$ cat src/rtl/flag_update_unit.sv
`default_nettype none
//============================================================================
// Module   : flag_update_unit
// Purpose  : Architectural NZCV register with a saved-flags LIFO, sticky
//            stack-error status and a saturating flag-write counter.
//            Optional macro FLAG_FWD_EN: FlagsNext forwards next-state.
// Revision : 1.0  initial release
//============================================================================
module flag_update_unit #(
  parameter int DEPTH = 4,
  parameter int CNT_W = 8
) (
  input  logic             CLK,
  input  logic             RESETn,
  input  logic             Valid,
  input  logic             CondEx,
  input  logic [1:0]       FlagW,
  input  logic [3:0]       ALUFlags,
  input  logic             Save,
  input  logic             Restore,
  input  logic             ErrClr,
  output logic [3:0]       Flags,
  output logic [3:0]       FlagsNext,
  output logic             Full,
  output logic             Empty,
  output logic             Err,
  output logic [CNT_W-1:0] WrCount
);

  localparam int SP_W  = $clog2(DEPTH + 1);
  localparam int IDX_W = $clog2(DEPTH);
  localparam logic [SP_W-1:0] C_DEPTH = SP_W'(DEPTH);
  localparam logic [SP_W-1:0] C_ONE   = SP_W'(1);

  logic [3:0]       r_flags;
  logic [SP_W-1:0]  r_sp;
  logic             r_full;
  logic             r_empty;
  logic             r_err;
  logic [CNT_W-1:0] r_wrCount;
  logic [3:0]       r_stack [DEPTH];

  logic             w_we;
  logic [3:0]       w_merged;
  logic             w_saveOnly;
  logic             w_restoreOnly;
  logic             w_push;
  logic             w_pop;
  logic             w_errSet;
  logic             w_countUp;
  logic [SP_W-1:0]  w_spDec;
  logic [SP_W-1:0]  w_spNext;
  logic [IDX_W-1:0] w_pushIdx;
  logic [IDX_W-1:0] w_popIdx;
  logic [3:0]       w_flagsNext;

  assign w_we          = Valid & CondEx & (FlagW != 2'b00);
  assign w_saveOnly    = Save & ~Restore;
  assign w_restoreOnly = Restore & ~Save;
  assign w_push        = w_saveOnly & ~r_full;
  assign w_pop         = w_restoreOnly & ~r_empty;
  // A simultaneous Save/Restore is a conflict: neither stack op happens.
  assign w_errSet      = (Save & Restore) | (w_saveOnly & r_full) | (w_restoreOnly & r_empty);
  assign w_countUp     = w_we & ~w_pop;

  assign w_spDec   = r_sp - C_ONE;
  assign w_pushIdx = r_sp[IDX_W-1:0];
  assign w_popIdx  = w_spDec[IDX_W-1:0];

  always_comb begin
    w_merged = r_flags;
    if (w_we) begin
      if (FlagW[1]) w_merged[3:2] = ALUFlags[3:2];
      if (FlagW[0]) w_merged[1:0] = ALUFlags[1:0];
    end
  end

  always_comb begin
    w_flagsNext = w_merged;
    w_spNext    = r_sp;
    if (w_pop) begin
      w_flagsNext = r_stack[w_popIdx];
      w_spNext    = w_spDec;
    end else if (w_push) begin
      w_spNext    = r_sp + C_ONE;
    end
  end

  always_ff @(posedge CLK or negedge RESETn) begin
    if (!RESETn) begin
      r_flags   <= 4'b0000;
      r_sp      <= '0;
      r_full    <= 1'b0;
      r_empty   <= 1'b1;
      r_err     <= 1'b0;
      r_wrCount <= '0;
    end else begin
      r_flags <= w_flagsNext;
      r_sp    <= w_spNext;
      r_full  <= (w_spNext == C_DEPTH);
      r_empty <= (w_spNext == '0);
      if (w_errSet) begin
        r_err <= 1'b1;
      end else if (ErrClr) begin
        r_err <= 1'b0;
      end
      if (w_countUp && (r_wrCount != '1)) begin
        r_wrCount <= r_wrCount + CNT_W'(1);
      end
    end
  end

  // Stack storage carries no reset; only entries below sp are ever read.
  always_ff @(posedge CLK) begin
    if (w_push) begin
      r_stack[w_pushIdx] <= r_flags;
    end
  end

`ifdef FLAG_FWD_EN
  assign FlagsNext = w_flagsNext;
`else
  assign FlagsNext = r_flags;
`endif

  assign Flags   = r_flags;
  assign Full    = r_full;
  assign Empty   = r_empty;
  assign Err     = r_err;
  assign WrCount = r_wrCount;

endmodule
`default_nettype wire

$ cat config.mk
export PLATFORM = ihp-sg13g2
export DESIGN_NAME = flag_update_unit
export DESIGN_NICKNAME = d
export VERILOG_FILES = /design/src/rtl/flag_update_unit.sv
export SDC_FILE = /design/constraint.sdc
export NUM_CORES = 1
export LEC_CHECK = 0
export BUFFER_PORTS_ARGS = -buffer_cell sg13g2_buf_2
export CORE_MARGIN = 20
export CORE_UTILIZATION = 50
export DETAILED_ROUTE_END_ITERATION = 16
export GPL_ROUTABILITY_DRIVEN = 1
export PLACE_DENSITY = 0.74
export SLEW_MARGIN = 20
export SYNTH_ARGS = -nofsm -noshare
export SYNTH_HDL_FRONTEND = slang
export SYNTH_SLANG_ARGS = --single-unit
$ cat constraint.sdc
create_clock -name CLK -period 1.8 [get_ports CLK]
set_input_delay 0.18 -clock CLK [delete_from_list [all_inputs] [get_ports CLK]]
set_output_delay 0.18 -clock CLK [all_outputs]
set_load 0.01 [all_outputs]
==> metrics.txt, run 1 <==
# TYPE chip_impl_metric gauge
chip_impl_metric{name="routabilityCongestion",unit=""} 0.494
chip_impl_metric{name="initial_core_util",unit=""} 0.543
chip_impl_metric{name="ir_drop",unit="V"} 0.00931
chip_impl_metric{name="synthCells",unit=""} 141
chip_impl_metric{name="number_of_design_rule_violations_left_after_detail_routing",unit=""} 0
chip_impl_metric{name="leakage",unit="nW"} 144
chip_impl_metric{name="post-route-util",unit=""} 0.640
chip_impl_info{name="timing.critical_path.from_type",value="flip-flop"} 1
chip_impl_metric{name="clkPwrFrac",unit=""} 0.137
chip_impl_metric{name="max-cap-violations",unit=""} 0
chip_impl_metric{name="critPathMaxFanout",unit=""} 7
chip_impl_metric{name="ys_seq_elements",unit=""} 34
chip_impl_info{name="critPathLaunch",value="r_sp[1]$_DFF_PN0_"} 1
chip_impl_metric{name="floorplan.die.width",unit="um"} 118
chip_impl_info{name="r2r-start",value="r_sp[1]$_DFF_PN0_"} 1
chip_impl_metric{name="core",unit="sq um"} 5550
chip_impl_metric{name="worstPathArrival",unit="ps"} 1240
chip_impl_metric{name="pwr-share-comb",unit=""} 0.259
chip_impl_metric{name="hpwl",unit="um"} 3880
chip_impl_metric{name="finalSetupViolations",unit=""} 0
chip_impl_metric{name="wl",unit="um"} 5130
chip_impl_info{name="cts_tree",value="built"} 1
chip_impl_metric{name="share_of_the_synthesized_area_in_the_top_cell_type",unit=""} 0.552
chip_impl_metric{name="number_of_global_route_vias_before_repair",unit=""} 1264
chip_impl_metric{name="switching_share",unit=""} 0.240
chip_impl_metric{name="timing.final.crit_period",unit="ps"} 1140
chip_impl_metric{name="post_drt_via_cell_ratio",unit=""} 5.86
chip_impl_metric{name="power_density",unit="nW/um^2"} 768
chip_impl_info{name="worst_hold_path_startpoint",value="ErrClr"} 1
chip_impl_metric{name="seq_power_share",unit=""} 0.604
chip_impl_metric{name="place_area",unit="sq um"} 3390
chip_impl_metric{name="report.final.hold_viol_count",unit=""} 0
chip_impl_metric{name="max_clock_freq",unit="MHz"} 874
chip_impl_metric{name="top_level_ports",unit=""} 32
chip_impl_metric{name="drv_slew",unit=""} 0
chip_impl_metric{name="netlist_area",unit="sq um"} 3020
chip_impl_metric{name="1st_pass_router_iterations",unit=""} 4
chip_impl_metric{name="slew-limit-headroom",unit=""} 0.824
chip_impl_info{name="run_status",value="completed"} 1
chip_impl_metric{name="cts-buffers-inserted",unit=""} 9
chip_impl_metric{name="postCtsHoldBufs",unit=""} 0
chip_impl_metric{name="taps",unit=""} 0
chip_impl_info{name="synth_largest_area_cell",value="dfrbpq_1"} 1
chip_impl_info{name="top_reg_cell_synth",value="dfrbpq_1"} 1
chip_impl_metric{name="worst_setup_hold_path_clk_slew",unit="ps"} 40
chip_impl_metric{name="critical_path_required",unit="ps"} 1900
chip_impl_metric{name="post_cts.resized_instances",unit=""} 0
chip_impl_metric{name="clockBufferDepth",unit=""} 2
chip_impl_metric{name="fin_tns_setup",unit="ps"} 0
chip_impl_info{name="synth_most_common_cell",value="dfrbpq_1"} 1
chip_impl_metric{name="grt-ovfl-total",unit=""} 0
chip_impl_info{name="endpoint_kind",value="flip-flop"} 1
chip_impl_metric{name="grt_antenna_before_repair",unit=""} 0
chip_impl_metric{name="grt_use_total",unit=""} 0.0545
chip_impl_metric{name="filler_cell_count",unit=""} 269
chip_impl_metric{name="yosysWarnings",unit=""} 1
chip_impl_metric{name="drive_above_1_share",unit=""} 0.220
chip_impl_metric{name="finClkSkew",unit="ps"} 4.66
chip_impl_metric{name="cell_row_count",unit=""} 19
chip_impl_metric{name="synth-seq-area-share",unit=""} 0.552
chip_impl_metric{name="post-cts-setup-buffer-count",unit=""} 0
chip_impl_metric{name="metal4WireLength",unit="um"} 65
chip_impl_metric{name="max_slew.worst_pin.slew",unit="ps"} 441
chip_impl_info{name="root_buffer",value="buf_4"} 1
chip_impl_metric{name="finish.instance_area",unit="sq um"} 3550
chip_impl_metric{name="cts-htree-levels",unit=""} 3
chip_impl_metric{name="chip_height",unit="um"} 118
chip_impl_metric{name="dr_wl_metal3",unit="um"} 2160
chip_impl_metric{name="diodes",unit=""} 0
chip_impl_metric{name="finish.net_count",unit=""} 209
chip_impl_metric{name="dieArea",unit="sq um"} 13800
chip_impl_metric{name="antenna_violating_nets_post_route",unit=""} 0
chip_impl_metric{name="wire_per_inst",unit="um"} 25.6
chip_impl_metric{name="area.growth.synth_to_final",unit="%"} 17.9
chip_impl_info{name="worstHoldPathType",value="in2reg"} 1
chip_impl_metric{name="intPower",unit="mW"} 2.08
chip_impl_metric{name="via_count",unit=""} 1172
chip_impl_metric{name="grt_start_max_net_pins",unit=""} 9
chip_impl_metric{name="final_total_pwr",unit="mW"} 2.73
chip_impl_metric{name="drt-metal2-wl",unit="um"} 2890
chip_impl_metric{name="r2r_setup_slack",unit="ps"} 660
chip_impl_info{name="synth.top_cells.by_count",value="dfrbpq_1, mux2_1, nand2_1"} 1
chip_impl_metric{name="fanout_violations",unit=""} 0
chip_impl_metric{name="io_buffers",unit=""} 31
chip_impl_metric{name="grt_pass1_wl",unit="um"} 8130
chip_impl_metric{name="drt_first_iter_violations",unit=""} 66
chip_impl_info{name="rsz_0062_raised_after_global_routing",value="false"} 1
chip_impl_metric{name="worstSkewPairLatency",unit="ps"} 220
chip_impl_metric{name="min_period_over_period",unit=""} 0.635
chip_impl_info{name="critical_path_class",value="reg2reg"} 1
chip_impl_metric{name="yosys.cell_types.count",unit=""} 27
chip_impl_info{name="synth.area.top_cells",value="dfrbpq_1, mux2_1, mux4_1"} 1
chip_impl_metric{name="total_switching_power",unit="uW"} 655
chip_impl_metric{name="clk_sinks",unit=""} 34
chip_impl_metric{name="synth.avg_cell_area",unit="sq um"} 21.4
[state kept, by name, indices dropped and copies added, names as in the netlist]
signal and flops:
r_stack 16, WrCount 8, Flags 4, r_sp 3
Empty 1, Err 1, Full 1
[per-stage QoR]
step / setup slack [ps] / hold slack [ps] / cells
after floorplan: 760 / 277 / 156
after global placement: 611 / 281 / 185
final: 656 / 155 / 200
after CTS: 633 / 143 / 200
after detailed placement: 579 / 283 / 185
after global routing: 569 / 162 / 200
[layout make-up]
class / count / area, sq um / area share
tie: 16 / 116 / 0.0327
clock buffer: 9 / 131 / 0.0368
multi-input combinational: 92 / 1250 / 0.352
clock inverter: 6 / 32.7 / 0.00919
inverter: 6 / 32.7 / 0.00919
sequential: 34 / 1670 / 0.469
timing repair buffer: 37 / 325 / 0.0914
[layer usage]
| layer | up-vias | part of all wire | global-route usage |
|---|---|---|---|
| Metal3 | 20 | 0.42 | 0.0848 |
| Metal2 | 525 | 0.56 | 0.140 |
| Metal5 | - | 0.0012 | 0 |
| Metal4 | 2 | 0.013 | 0 |
| Metal1 | 625 | - | - |
[final timing paths]
check / endpoint / cells after the start
max: r_stack[0][0]$_DFFE_PP_ / 4
min: Err$_DFFE_PN0P_ / 3
max reg2reg: r_stack[0][0]$_DFFE_PP_ / 4
min reg2reg: Err$_DFFE_PN0P_ / 2
max in group asynchronous: Flags[0]$_DFFE_PN0P_ / 2
min in group asynchronous: WrCount[6]$_DFFE_PN0P_ / 1
[cell families (layout without fill, tap and decap cells)]
family,count (synthesis),count (layout),synth area share
compound gates,14,14,0.0451
xor+xnor,3,3,0.0144
buf+inv,14,58,0.0301
flops,34,34,0.552
mux,32,32,0.219
other cells,1,16,0.00241
simple gates,43,43,0.137
[worst max-delay path, stage by stage (launching register included)]
cell and delay, ps:
dfrbpq_1 240, buf_1 180, nor2_1 170, nand2_1 240
mux2_1 190
[power by group through the flow]
stage / Sequential (mW) / Combinational [mW] / Clock (mW)
floorplan: 1.62 / 0.505 / 0
global placement: 1.65 / 0.698 / 0
detailed placement: 1.66 / 0.710 / 0
CTS: 1.65 / 0.719 / 0.383
global route: 1.69 / 0.771 / 0.410
finish: 1.65 / 0.707 / 0.375
[placed cells by master, fill, tap and decap left out, types with 2 or more instances in the layout]
cell type  count
dfrbpq_1      34
buf_2         31
mux2_1        28
tiehi         16
inv_1         12
nand2_1        9
buf_4          9
a21oi_1        7
nor2_1         6
buf_1          6
nand4_1        5
nand2b_1       4
o21ai_1        4
mux4_1         4
xnor2_1        3
nor3_1         3
nand3_1        3
nand3b_1       2
and2_1         2
or2_1          2
a21o_1         2
Power figures use the tool's default switching activity.
==> run 2: changes to the inputs <==
--- a/config.mk
+++ b/config.mk
@@ -5,12 +5,13 @@
 export SDC_FILE = /design/constraint.sdc
 export NUM_CORES = 1
 export LEC_CHECK = 0
+export ABC_AREA = 1
 export BUFFER_PORTS_ARGS = -buffer_cell sg13g2_buf_2
 export CORE_MARGIN = 20
 export CORE_UTILIZATION = 50
 export DETAILED_ROUTE_END_ITERATION = 16
 export GPL_ROUTABILITY_DRIVEN = 1
-export PLACE_DENSITY = 0.74
+export PLACE_DENSITY = 0.77
 export SLEW_MARGIN = 20
 export SYNTH_ARGS = -nofsm -noshare
 export SYNTH_HDL_FRONTEND = slang
==> constraint.sdc (replaced) <==
create_clock -name CLK -period 1 [get_ports CLK]
set_input_delay 0.1 -clock CLK [delete_from_list [all_inputs] [get_ports CLK]]
set_output_delay 0.1 -clock CLK [all_outputs]
set_load 0.01 [all_outputs]
==> metrics.txt, run 2 <==
# TYPE chip_impl_metric gauge
chip_impl_metric{name="filler_cell_count",unit=""} 304
chip_impl_metric{name="ir_drop",unit="V"} 0.00793
chip_impl_metric{name="clockBufferDepth",unit=""} 2
chip_impl_metric{name="seqCellArea",unit="sq um"} 1670
chip_impl_info{name="cp_common_cell",value="nand3_1"} 1
chip_impl_metric{name="dieArea",unit="sq um"} 13800
chip_impl_metric{name="finClkSkew",unit="ps"} 3.55
chip_impl_metric{name="taps",unit=""} 0
chip_impl_info{name="synth.area.top_cells",value="dfrbpq_1, nand2_1, nand3_1"} 1
chip_impl_metric{name="multi_input_area",unit="sq um"} 1190
chip_impl_info{name="critical_path.cell_chain",value="nand3_1 > nor2b_2 > nand4_1 > buf_2 > nand3_1 > nand2_1"} 1
chip_impl_metric{name="cell_row_count",unit=""} 19
chip_impl_metric{name="power_density",unit="nW/um^2"} 1260
chip_impl_metric{name="grt_pass1_wl",unit="um"} 8700
chip_impl_metric{name="dr_wl_metal3",unit="um"} 2300
chip_impl_info{name="final_common_cell",value="nand2_1"} 1
chip_impl_metric{name="initial_core_util",unit=""} 0.544
chip_impl_info{name="top_reg_cell_synth",value="dfrbpq_1"} 1
chip_impl_metric{name="routabilityCongestion",unit=""} 0.483
chip_impl_metric{name="min_period_over_period",unit=""} 0.922
chip_impl_info{name="critical_path_class",value="reg2reg"} 1
chip_impl_metric{name="core",unit="sq um"} 5550
chip_impl_metric{name="cts-htree-levels",unit=""} 3
chip_impl_metric{name="synthCells",unit=""} 202
chip_impl_metric{name="synth.avg_cell_area",unit="sq um"} 14.9
chip_impl_metric{name="1st_pass_router_iterations",unit=""} 4
chip_impl_metric{name="drv_slew",unit=""} 0
chip_impl_info{name="cts_tree",value="built"} 1
chip_impl_metric{name="drive_above_1_share",unit=""} 0.203
chip_impl_metric{name="diodes",unit=""} 0
chip_impl_metric{name="via_count",unit=""} 1469
chip_impl_metric{name="critical_path.max_stage_delay",unit="ps"} 190
chip_impl_metric{name="finish.net_count",unit=""} 290
chip_impl_metric{name="share_of_the_synthesized_area_in_the_top_cell_type",unit=""} 0.552
chip_impl_metric{name="antenna_violating_nets_post_route",unit=""} 0
chip_impl_metric{name="drt_first_iter_violations",unit=""} 82
chip_impl_info{name="max_flop_register",value="r_stack"} 1
chip_impl_metric{name="worstSkewPairLatency",unit="ps"} 220
chip_impl_metric{name="clk_sinks",unit=""} 34
chip_impl_metric{name="wire_per_inst",unit="um"} 18.9
chip_impl_metric{name="finalSetupViolations",unit=""} 0
chip_impl_metric{name="worst_setup_hold_path_clk_slew",unit="ps"} 40
chip_impl_metric{name="critPathMaxFanout",unit=""} 5
chip_impl_metric{name="yosysWarnings",unit=""} 1
chip_impl_metric{name="max_clock_freq",unit="MHz"} 1080
chip_impl_metric{name="drt-metal2-wl",unit="um"} 2990
chip_impl_metric{name="yosys.cell_types.count",unit=""} 21
chip_impl_metric{name="leakage",unit="nW"} 128
chip_impl_metric{name="max_slew.worst_pin.slew",unit="ps"} 216
chip_impl_metric{name="area.growth.synth_to_final",unit="%"} 23.7
chip_impl_info{name="timing.critical_path.from_type",value="flip-flop"} 1
chip_impl_metric{name="slew-limit-headroom",unit=""} 0.914
chip_impl_metric{name="grt_antenna_before_repair",unit=""} 0
chip_impl_metric{name="placedCellCount",unit=""} 261
chip_impl_info{name="synth.top_cells.by_count",value="nand2_1, dfrbpq_1, inv_1"} 1
chip_impl_info{name="root_buffer",value="buf_4"} 1
chip_impl_metric{name="post_drt_via_cell_ratio",unit=""} 5.23
chip_impl_metric{name="grt-ovfl-total",unit=""} 0
chip_impl_metric{name="io_buffers",unit=""} 31
chip_impl_metric{name="ys_seq_elements",unit=""} 34
chip_impl_info{name="library_cell_contributing_the_largest_single_delay_on_the_critical_path",value="dfrbpq_1"} 1
chip_impl_metric{name="hpwl",unit="um"} 4130
chip_impl_metric{name="top_level_ports",unit=""} 32
chip_impl_metric{name="floorplan.die.width",unit="um"} 118
chip_impl_info{name="synth_largest_area_cell",value="dfrbpq_1"} 1
chip_impl_metric{name="grt_start_max_net_pins",unit=""} 9
chip_impl_metric{name="wl",unit="um"} 5310
chip_impl_metric{name="critical_path_required",unit="ps"} 1110
chip_impl_metric{name="timing.final.crit_period",unit="ps"} 922
chip_impl_metric{name="number_of_global_route_vias_before_repair",unit=""} 1489
chip_impl_info{name="run_status",value="completed"} 1
chip_impl_metric{name="worstPathArrival",unit="ps"} 1030
chip_impl_metric{name="fanout_violations",unit=""} 0
chip_impl_metric{name="final_cell_count_no_fill",unit=""} 281
chip_impl_metric{name="largest_reg_flops",unit=""} 16
chip_impl_metric{name="finish.instance_area",unit="sq um"} 3730
chip_impl_metric{name="chip_height",unit="um"} 118
chip_impl_info{name="endpoint_kind",value="flip-flop"} 1
chip_impl_metric{name="max-cap-violations",unit=""} 0
chip_impl_metric{name="place_area",unit="sq um"} 3510
chip_impl_info{name="worstHoldPathType",value="in2reg"} 1
chip_impl_metric{name="grt_use_total",unit=""} 0.0569
chip_impl_metric{name="number_of_design_rule_violations_left_after_detail_routing",unit=""} 0
chip_impl_metric{name="metal4WireLength",unit="um"} 28
chip_impl_info{name="rsz_0062_raised_after_global_routing",value="false"} 1
chip_impl_metric{name="postCtsHoldBufs",unit=""} 0
chip_impl_metric{name="report.final.hold_viol_count",unit=""} 0
chip_impl_metric{name="netlist_area",unit="sq um"} 3020
chip_impl_info{name="synth_most_common_cell",value="nand2_1"} 1
chip_impl_metric{name="cts-buffers-inserted",unit=""} 9
chip_impl_metric{name="synth-seq-area-share",unit=""} 0.552
chip_impl_info{name="final_cell_mix",value="nand2_1, buf_2, dfrbpq_1, inv_1"} 1
chip_impl_metric{name="fin_tns_setup",unit="ps"} 0
## run 2: path summary, 6_finish.rpt
kind	startpoint	end	slack [ps]	depth (start not counted)
max in group asynchronous	RESETn	Flags[3]$_DFFE_PN0P_	610	2
setup reg to reg	WrCount[2]$_DFFE_PN0P_	WrCount[3]$_DFFE_PN0P_	80	6
hold / removal	Save	Err$_DFFE_PN0P_	90	3
min in group asynchronous	RESETn	WrCount[2]$_DFFE_PN0P_	100	1
setup / recovery	WrCount[2]$_DFFE_PN0P_	WrCount[3]$_DFFE_PN0P_	80	6
hold reg to reg	r_stack[1][3]$_DFFE_PP_	r_stack[1][3]$_DFFE_PP_	290	2
## run 2: through the flow
stage	hold WS [ps]	worst slack (ps)	power, mW	utilization
after floorplan	197	18.1	3.50	-
after global placement	279	16.2	3.94	0.632
after detailed placement	283	21.4	3.96	0.632
after CTS	84.6	26.6	4.66	0.661
after global routing	90.4	9.85	4.98	0.672
final	93.2	77.8	4.69	0.672
## run 2: worst max-delay path: cells and delay by family (launching register included)
kind                   cells  cell delay [ps]
buffers and inverters      1              140
and+or+nand+nor            5              470
DFF                        1              190
## run 2: kinds of logic after synthesis
kind of cell	after synthesis	synth area share
AO/OA/AOI/OAI	30	0.0944
XOR/XNOR	4	0.0192
buffers and inverters	28	0.0547
flip-flops	34	0.552
other	1	0.00241
AND/OR/NAND/NOR	105	0.277
## run 2: report_power, final
part	switching, mW	internal [mW]
clock	0.341	0.347
combinational	0.668	0.528
sequential	0.233	2.57
total	1.24	3.45
## run 2: timing repair
item | in CTS | in global routing
hold endpoints to repair | 0 | 0
gates resized for setup | 0 | 10
setup buffers | 0 | 5
setup endpoints to repair | 0 | 17
## run 2: layer usage
metal	track usage	share of wire
Metal2	0.152	0.56
Metal3	0.0843	0.43
Metal4	0	0.0053
Metal5	0	0
## run 2: cell type report
type	count	share of cell area
clock inverter	6	0.00875
timing repair buffer	55	0.125
clock buffer	9	0.0350
sequential	34	0.448
tie	16	0.0311
multi-input combinational	139	0.320
inverter	22	0.0326
==> run 3: changes to the inputs <==
--- a/config.mk
+++ b/config.mk
@@ -11,7 +11,7 @@
 export CORE_UTILIZATION = 50
 export DETAILED_ROUTE_END_ITERATION = 16
 export GPL_ROUTABILITY_DRIVEN = 1
-export PLACE_DENSITY = 0.77
+export PLACE_DENSITY = 0.74
 export SLEW_MARGIN = 20
 export SYNTH_ARGS = -nofsm -noshare
 export SYNTH_HDL_FRONTEND = slang
==> constraint.sdc (replaced) <==
create_clock -name CLK -period 1.1 [get_ports CLK]
set_input_delay 0.11 -clock CLK [delete_from_list [all_inputs] [get_ports CLK]]
set_output_delay 0.11 -clock CLK [all_outputs]
set_load 0.01 [all_outputs]
==> metrics.txt, run 3 (synthesis results as in run 2) <==
# TYPE chip_impl_metric gauge
chip_impl_metric{name="area.growth.synth_to_final",unit="%"} 21.0
chip_impl_metric{name="max-cap-violations",unit=""} 0
chip_impl_metric{name="post-place-ws",unit="ps"} 89.6
chip_impl_metric{name="grt_antenna_before_repair",unit=""} 0
chip_impl_info{name="cp_common_cell",value="nand2_1"} 1
chip_impl_metric{name="finalWorstSetupSlack",unit="ps"} 103
chip_impl_metric{name="filler_cell_count",unit=""} 297
chip_impl_metric{name="critPathMaxFanout",unit=""} 7
chip_impl_metric{name="cell_row_count",unit=""} 19
chip_impl_metric{name="post-cts-setup-buffer-count",unit=""} 0
chip_impl_metric{name="wl",unit="um"} 5290
chip_impl_metric{name="critical_path_required",unit="ps"} 1200
chip_impl_metric{name="post_drt_via_cell_ratio",unit=""} 5.33
chip_impl_metric{name="post_cts.resized_instances",unit=""} 0
chip_impl_metric{name="leakage",unit="nW"} 135
chip_impl_metric{name="max_clock_freq",unit="MHz"} 1000
chip_impl_info{name="worstHoldPathType",value="in2async"} 1
chip_impl_info{name="root_buffer",value="buf_4"} 1
chip_impl_metric{name="floorplan.die.width",unit="um"} 118
chip_impl_metric{name="min_period_over_period",unit=""} 0.906
chip_impl_metric{name="cts-htree-levels",unit=""} 3
chip_impl_metric{name="taps",unit=""} 0
chip_impl_metric{name="wire_per_inst",unit="um"} 19.4
chip_impl_metric{name="grt-ovfl-total",unit=""} 0
chip_impl_metric{name="ir_drop",unit="V"} 0.0152
chip_impl_metric{name="grt_use_total",unit=""} 0.0575
chip_impl_metric{name="power_density",unit="nW/um^2"} 1140
chip_impl_metric{name="max_slew.worst_pin.slew",unit="ps"} 288
chip_impl_metric{name="cts-buffers-inserted",unit=""} 9
chip_impl_info{name="timing.critical_path.from_type",value="flip-flop"} 1
chip_impl_metric{name="drv_slew",unit=""} 0
chip_impl_metric{name="clockBufferDepth",unit=""} 2
chip_impl_metric{name="finalSetupViolations",unit=""} 0
chip_impl_metric{name="top_level_ports",unit=""} 32
chip_impl_metric{name="finish.instance_area",unit="sq um"} 3650
chip_impl_metric{name="timing.hold.ws",unit="ps"} 101
chip_impl_metric{name="initial_core_util",unit=""} 0.544
chip_impl_metric{name="timing.final.crit_period",unit="ps"} 997
chip_impl_metric{name="via_count",unit=""} 1455
chip_impl_metric{name="chip_height",unit="um"} 118
chip_impl_metric{name="grt_start_max_net_pins",unit=""} 9
chip_impl_metric{name="antenna_violating_nets_post_route",unit=""} 0
chip_impl_metric{name="fanout_violations",unit=""} 0
chip_impl_metric{name="drt-metal2-wl",unit="um"} 2770
chip_impl_info{name="critical_path_class",value="reg2reg"} 1
chip_impl_metric{name="fin_tns_setup",unit="ps"} 0
chip_impl_metric{name="drt_first_iter_violations",unit=""} 77
chip_impl_metric{name="hpwl",unit="um"} 4250
chip_impl_metric{name="number_of_design_rule_violations_left_after_detail_routing",unit=""} 0
chip_impl_metric{name="finish.net_count",unit=""} 282
chip_impl_info{name="library_cell_contributing_the_largest_single_delay_on_the_critical_path",value="nor2_1"} 1
chip_impl_metric{name="report.final.hold_viol_count",unit=""} 0
chip_impl_info{name="critical_path.cell_chain",value="nor2_1 > nand2_1 > nand2_1 > nand2_1 > nand2_1 > nand3_1"} 1
chip_impl_metric{name="number_of_global_route_vias_before_repair",unit=""} 1515
chip_impl_info{name="rsz_0062_raised_after_global_routing",value="false"} 1
chip_impl_metric{name="core",unit="sq um"} 5550
chip_impl_info{name="run_status",value="completed"} 1
chip_impl_metric{name="critical_path.max_stage_delay",unit="ps"} 270
chip_impl_metric{name="metal4WireLength",unit="um"} 166
chip_impl_info{name="max_flop_register",value="r_stack"} 1
chip_impl_metric{name="worstSkewPairLatency",unit="ps"} 220
chip_impl_info{name="final_cell_mix",value="nand2_1, dfrbpq_1, buf_2, inv_1"} 1
chip_impl_metric{name="post-route-util",unit=""} 0.658
chip_impl_metric{name="diodes",unit=""} 0
chip_impl_metric{name="drive_above_1_share",unit=""} 0.168
chip_impl_metric{name="finClkSkew",unit="ps"} 4.12
chip_impl_info{name="endpoint_kind",value="flip-flop"} 1
chip_impl_metric{name="largest_reg_flops",unit=""} 16
chip_impl_metric{name="postCtsHoldBufs",unit=""} 0
chip_impl_metric{name="place_area",unit="sq um"} 3480
chip_impl_metric{name="worstPathArrival",unit="ps"} 1090
chip_impl_metric{name="dr_wl_metal3",unit="um"} 2350
chip_impl_metric{name="dieArea",unit="sq um"} 13800
chip_impl_info{name="cts_tree",value="built"} 1
chip_impl_metric{name="routabilityCongestion",unit=""} 0.487
chip_impl_metric{name="io_buffers",unit=""} 31
chip_impl_metric{name="clk_sinks",unit=""} 34
chip_impl_info{name="final_common_cell",value="nand2_1"} 1
chip_impl_metric{name="grt_pass1_wl",unit="um"} 8780
chip_impl_metric{name="worst_setup_hold_path_clk_slew",unit="ps"} 40
chip_impl_metric{name="1st_pass_router_iterations",unit=""} 4
chip_impl_metric{name="slew-limit-headroom",unit=""} 0.885
## run 3: cell types whose count changed in the layout (fill, tap and decap cells not counted), moves of 2 or more
cell | previous run | this run
buf_1 | 18 | 15
nor2_1 | 5 | 7
nor2_2 | 3 | 1
dfrbpq_1 | 31 | 34
dfrbpq_2 | 3 | 0
buf_2 | 37 | 32
## run 3: per-layer routing
layer,GRT usage,part of all wire,up-vias
Metal2,0.144,0.52,627
Metal3,0.0923,0.44,28
Metal5,0,0,-
Metal1,-,-,800
Metal4,0,0.031,0
## run 3: area by class of cell
cell class | instances | area [sq um] | share of cell area
clock inverters | 6 | 32.7 | 0.00895
repair buffers | 47 | 399 | 0.109
inverters | 22 | 120 | 0.0328
multi-input cells | 139 | 1190 | 0.325
tie cells | 16 | 116 | 0.0318
flip-flops and latches | 34 | 1670 | 0.456
clock buffers | 9 | 131 | 0.0358
## run 3: report_power, final
part / switching (mW) / internal (mW)
logic: 0.580 / 0.431
registers: 0.225 / 2.33
clock network: 0.295 / 0.316
## run 3: worst paths after layout
kind	end	from	depth (start not counted)	slack (ps)
hold reg to reg	r_stack[3][3]$_DFFE_PP_	r_stack[3][3]$_DFFE_PP_	2	290
max in group asynchronous	r_sp[2]$_DFF_PN0_	RESETn	2	710
hold / removal	WrCount[0]$_DFFE_PN0P_	RESETn	1	100
min in group CLK	Err$_DFFE_PN0P_	Save	3	110
setup / recovery	Empty$_DFF_PN1_	r_sp[0]$_DFF_PN0_	6	100
setup reg to reg	Empty$_DFF_PN1_	r_sp[0]$_DFF_PN0_	6	100
## run 3: through the flow
stage               instances  total power [mW]
global placement          258              3.57
floorplan                 217              3.17
CTS                       273              4.21
global route              273              4.45
detailed placement        258              3.59
finish                    273              4.18
## run 3: critical path, delay by kind of cell, from the launching register on
kind | cells | cell delay (ps)
flops | 1 | 240
simple gates | 6 | 640
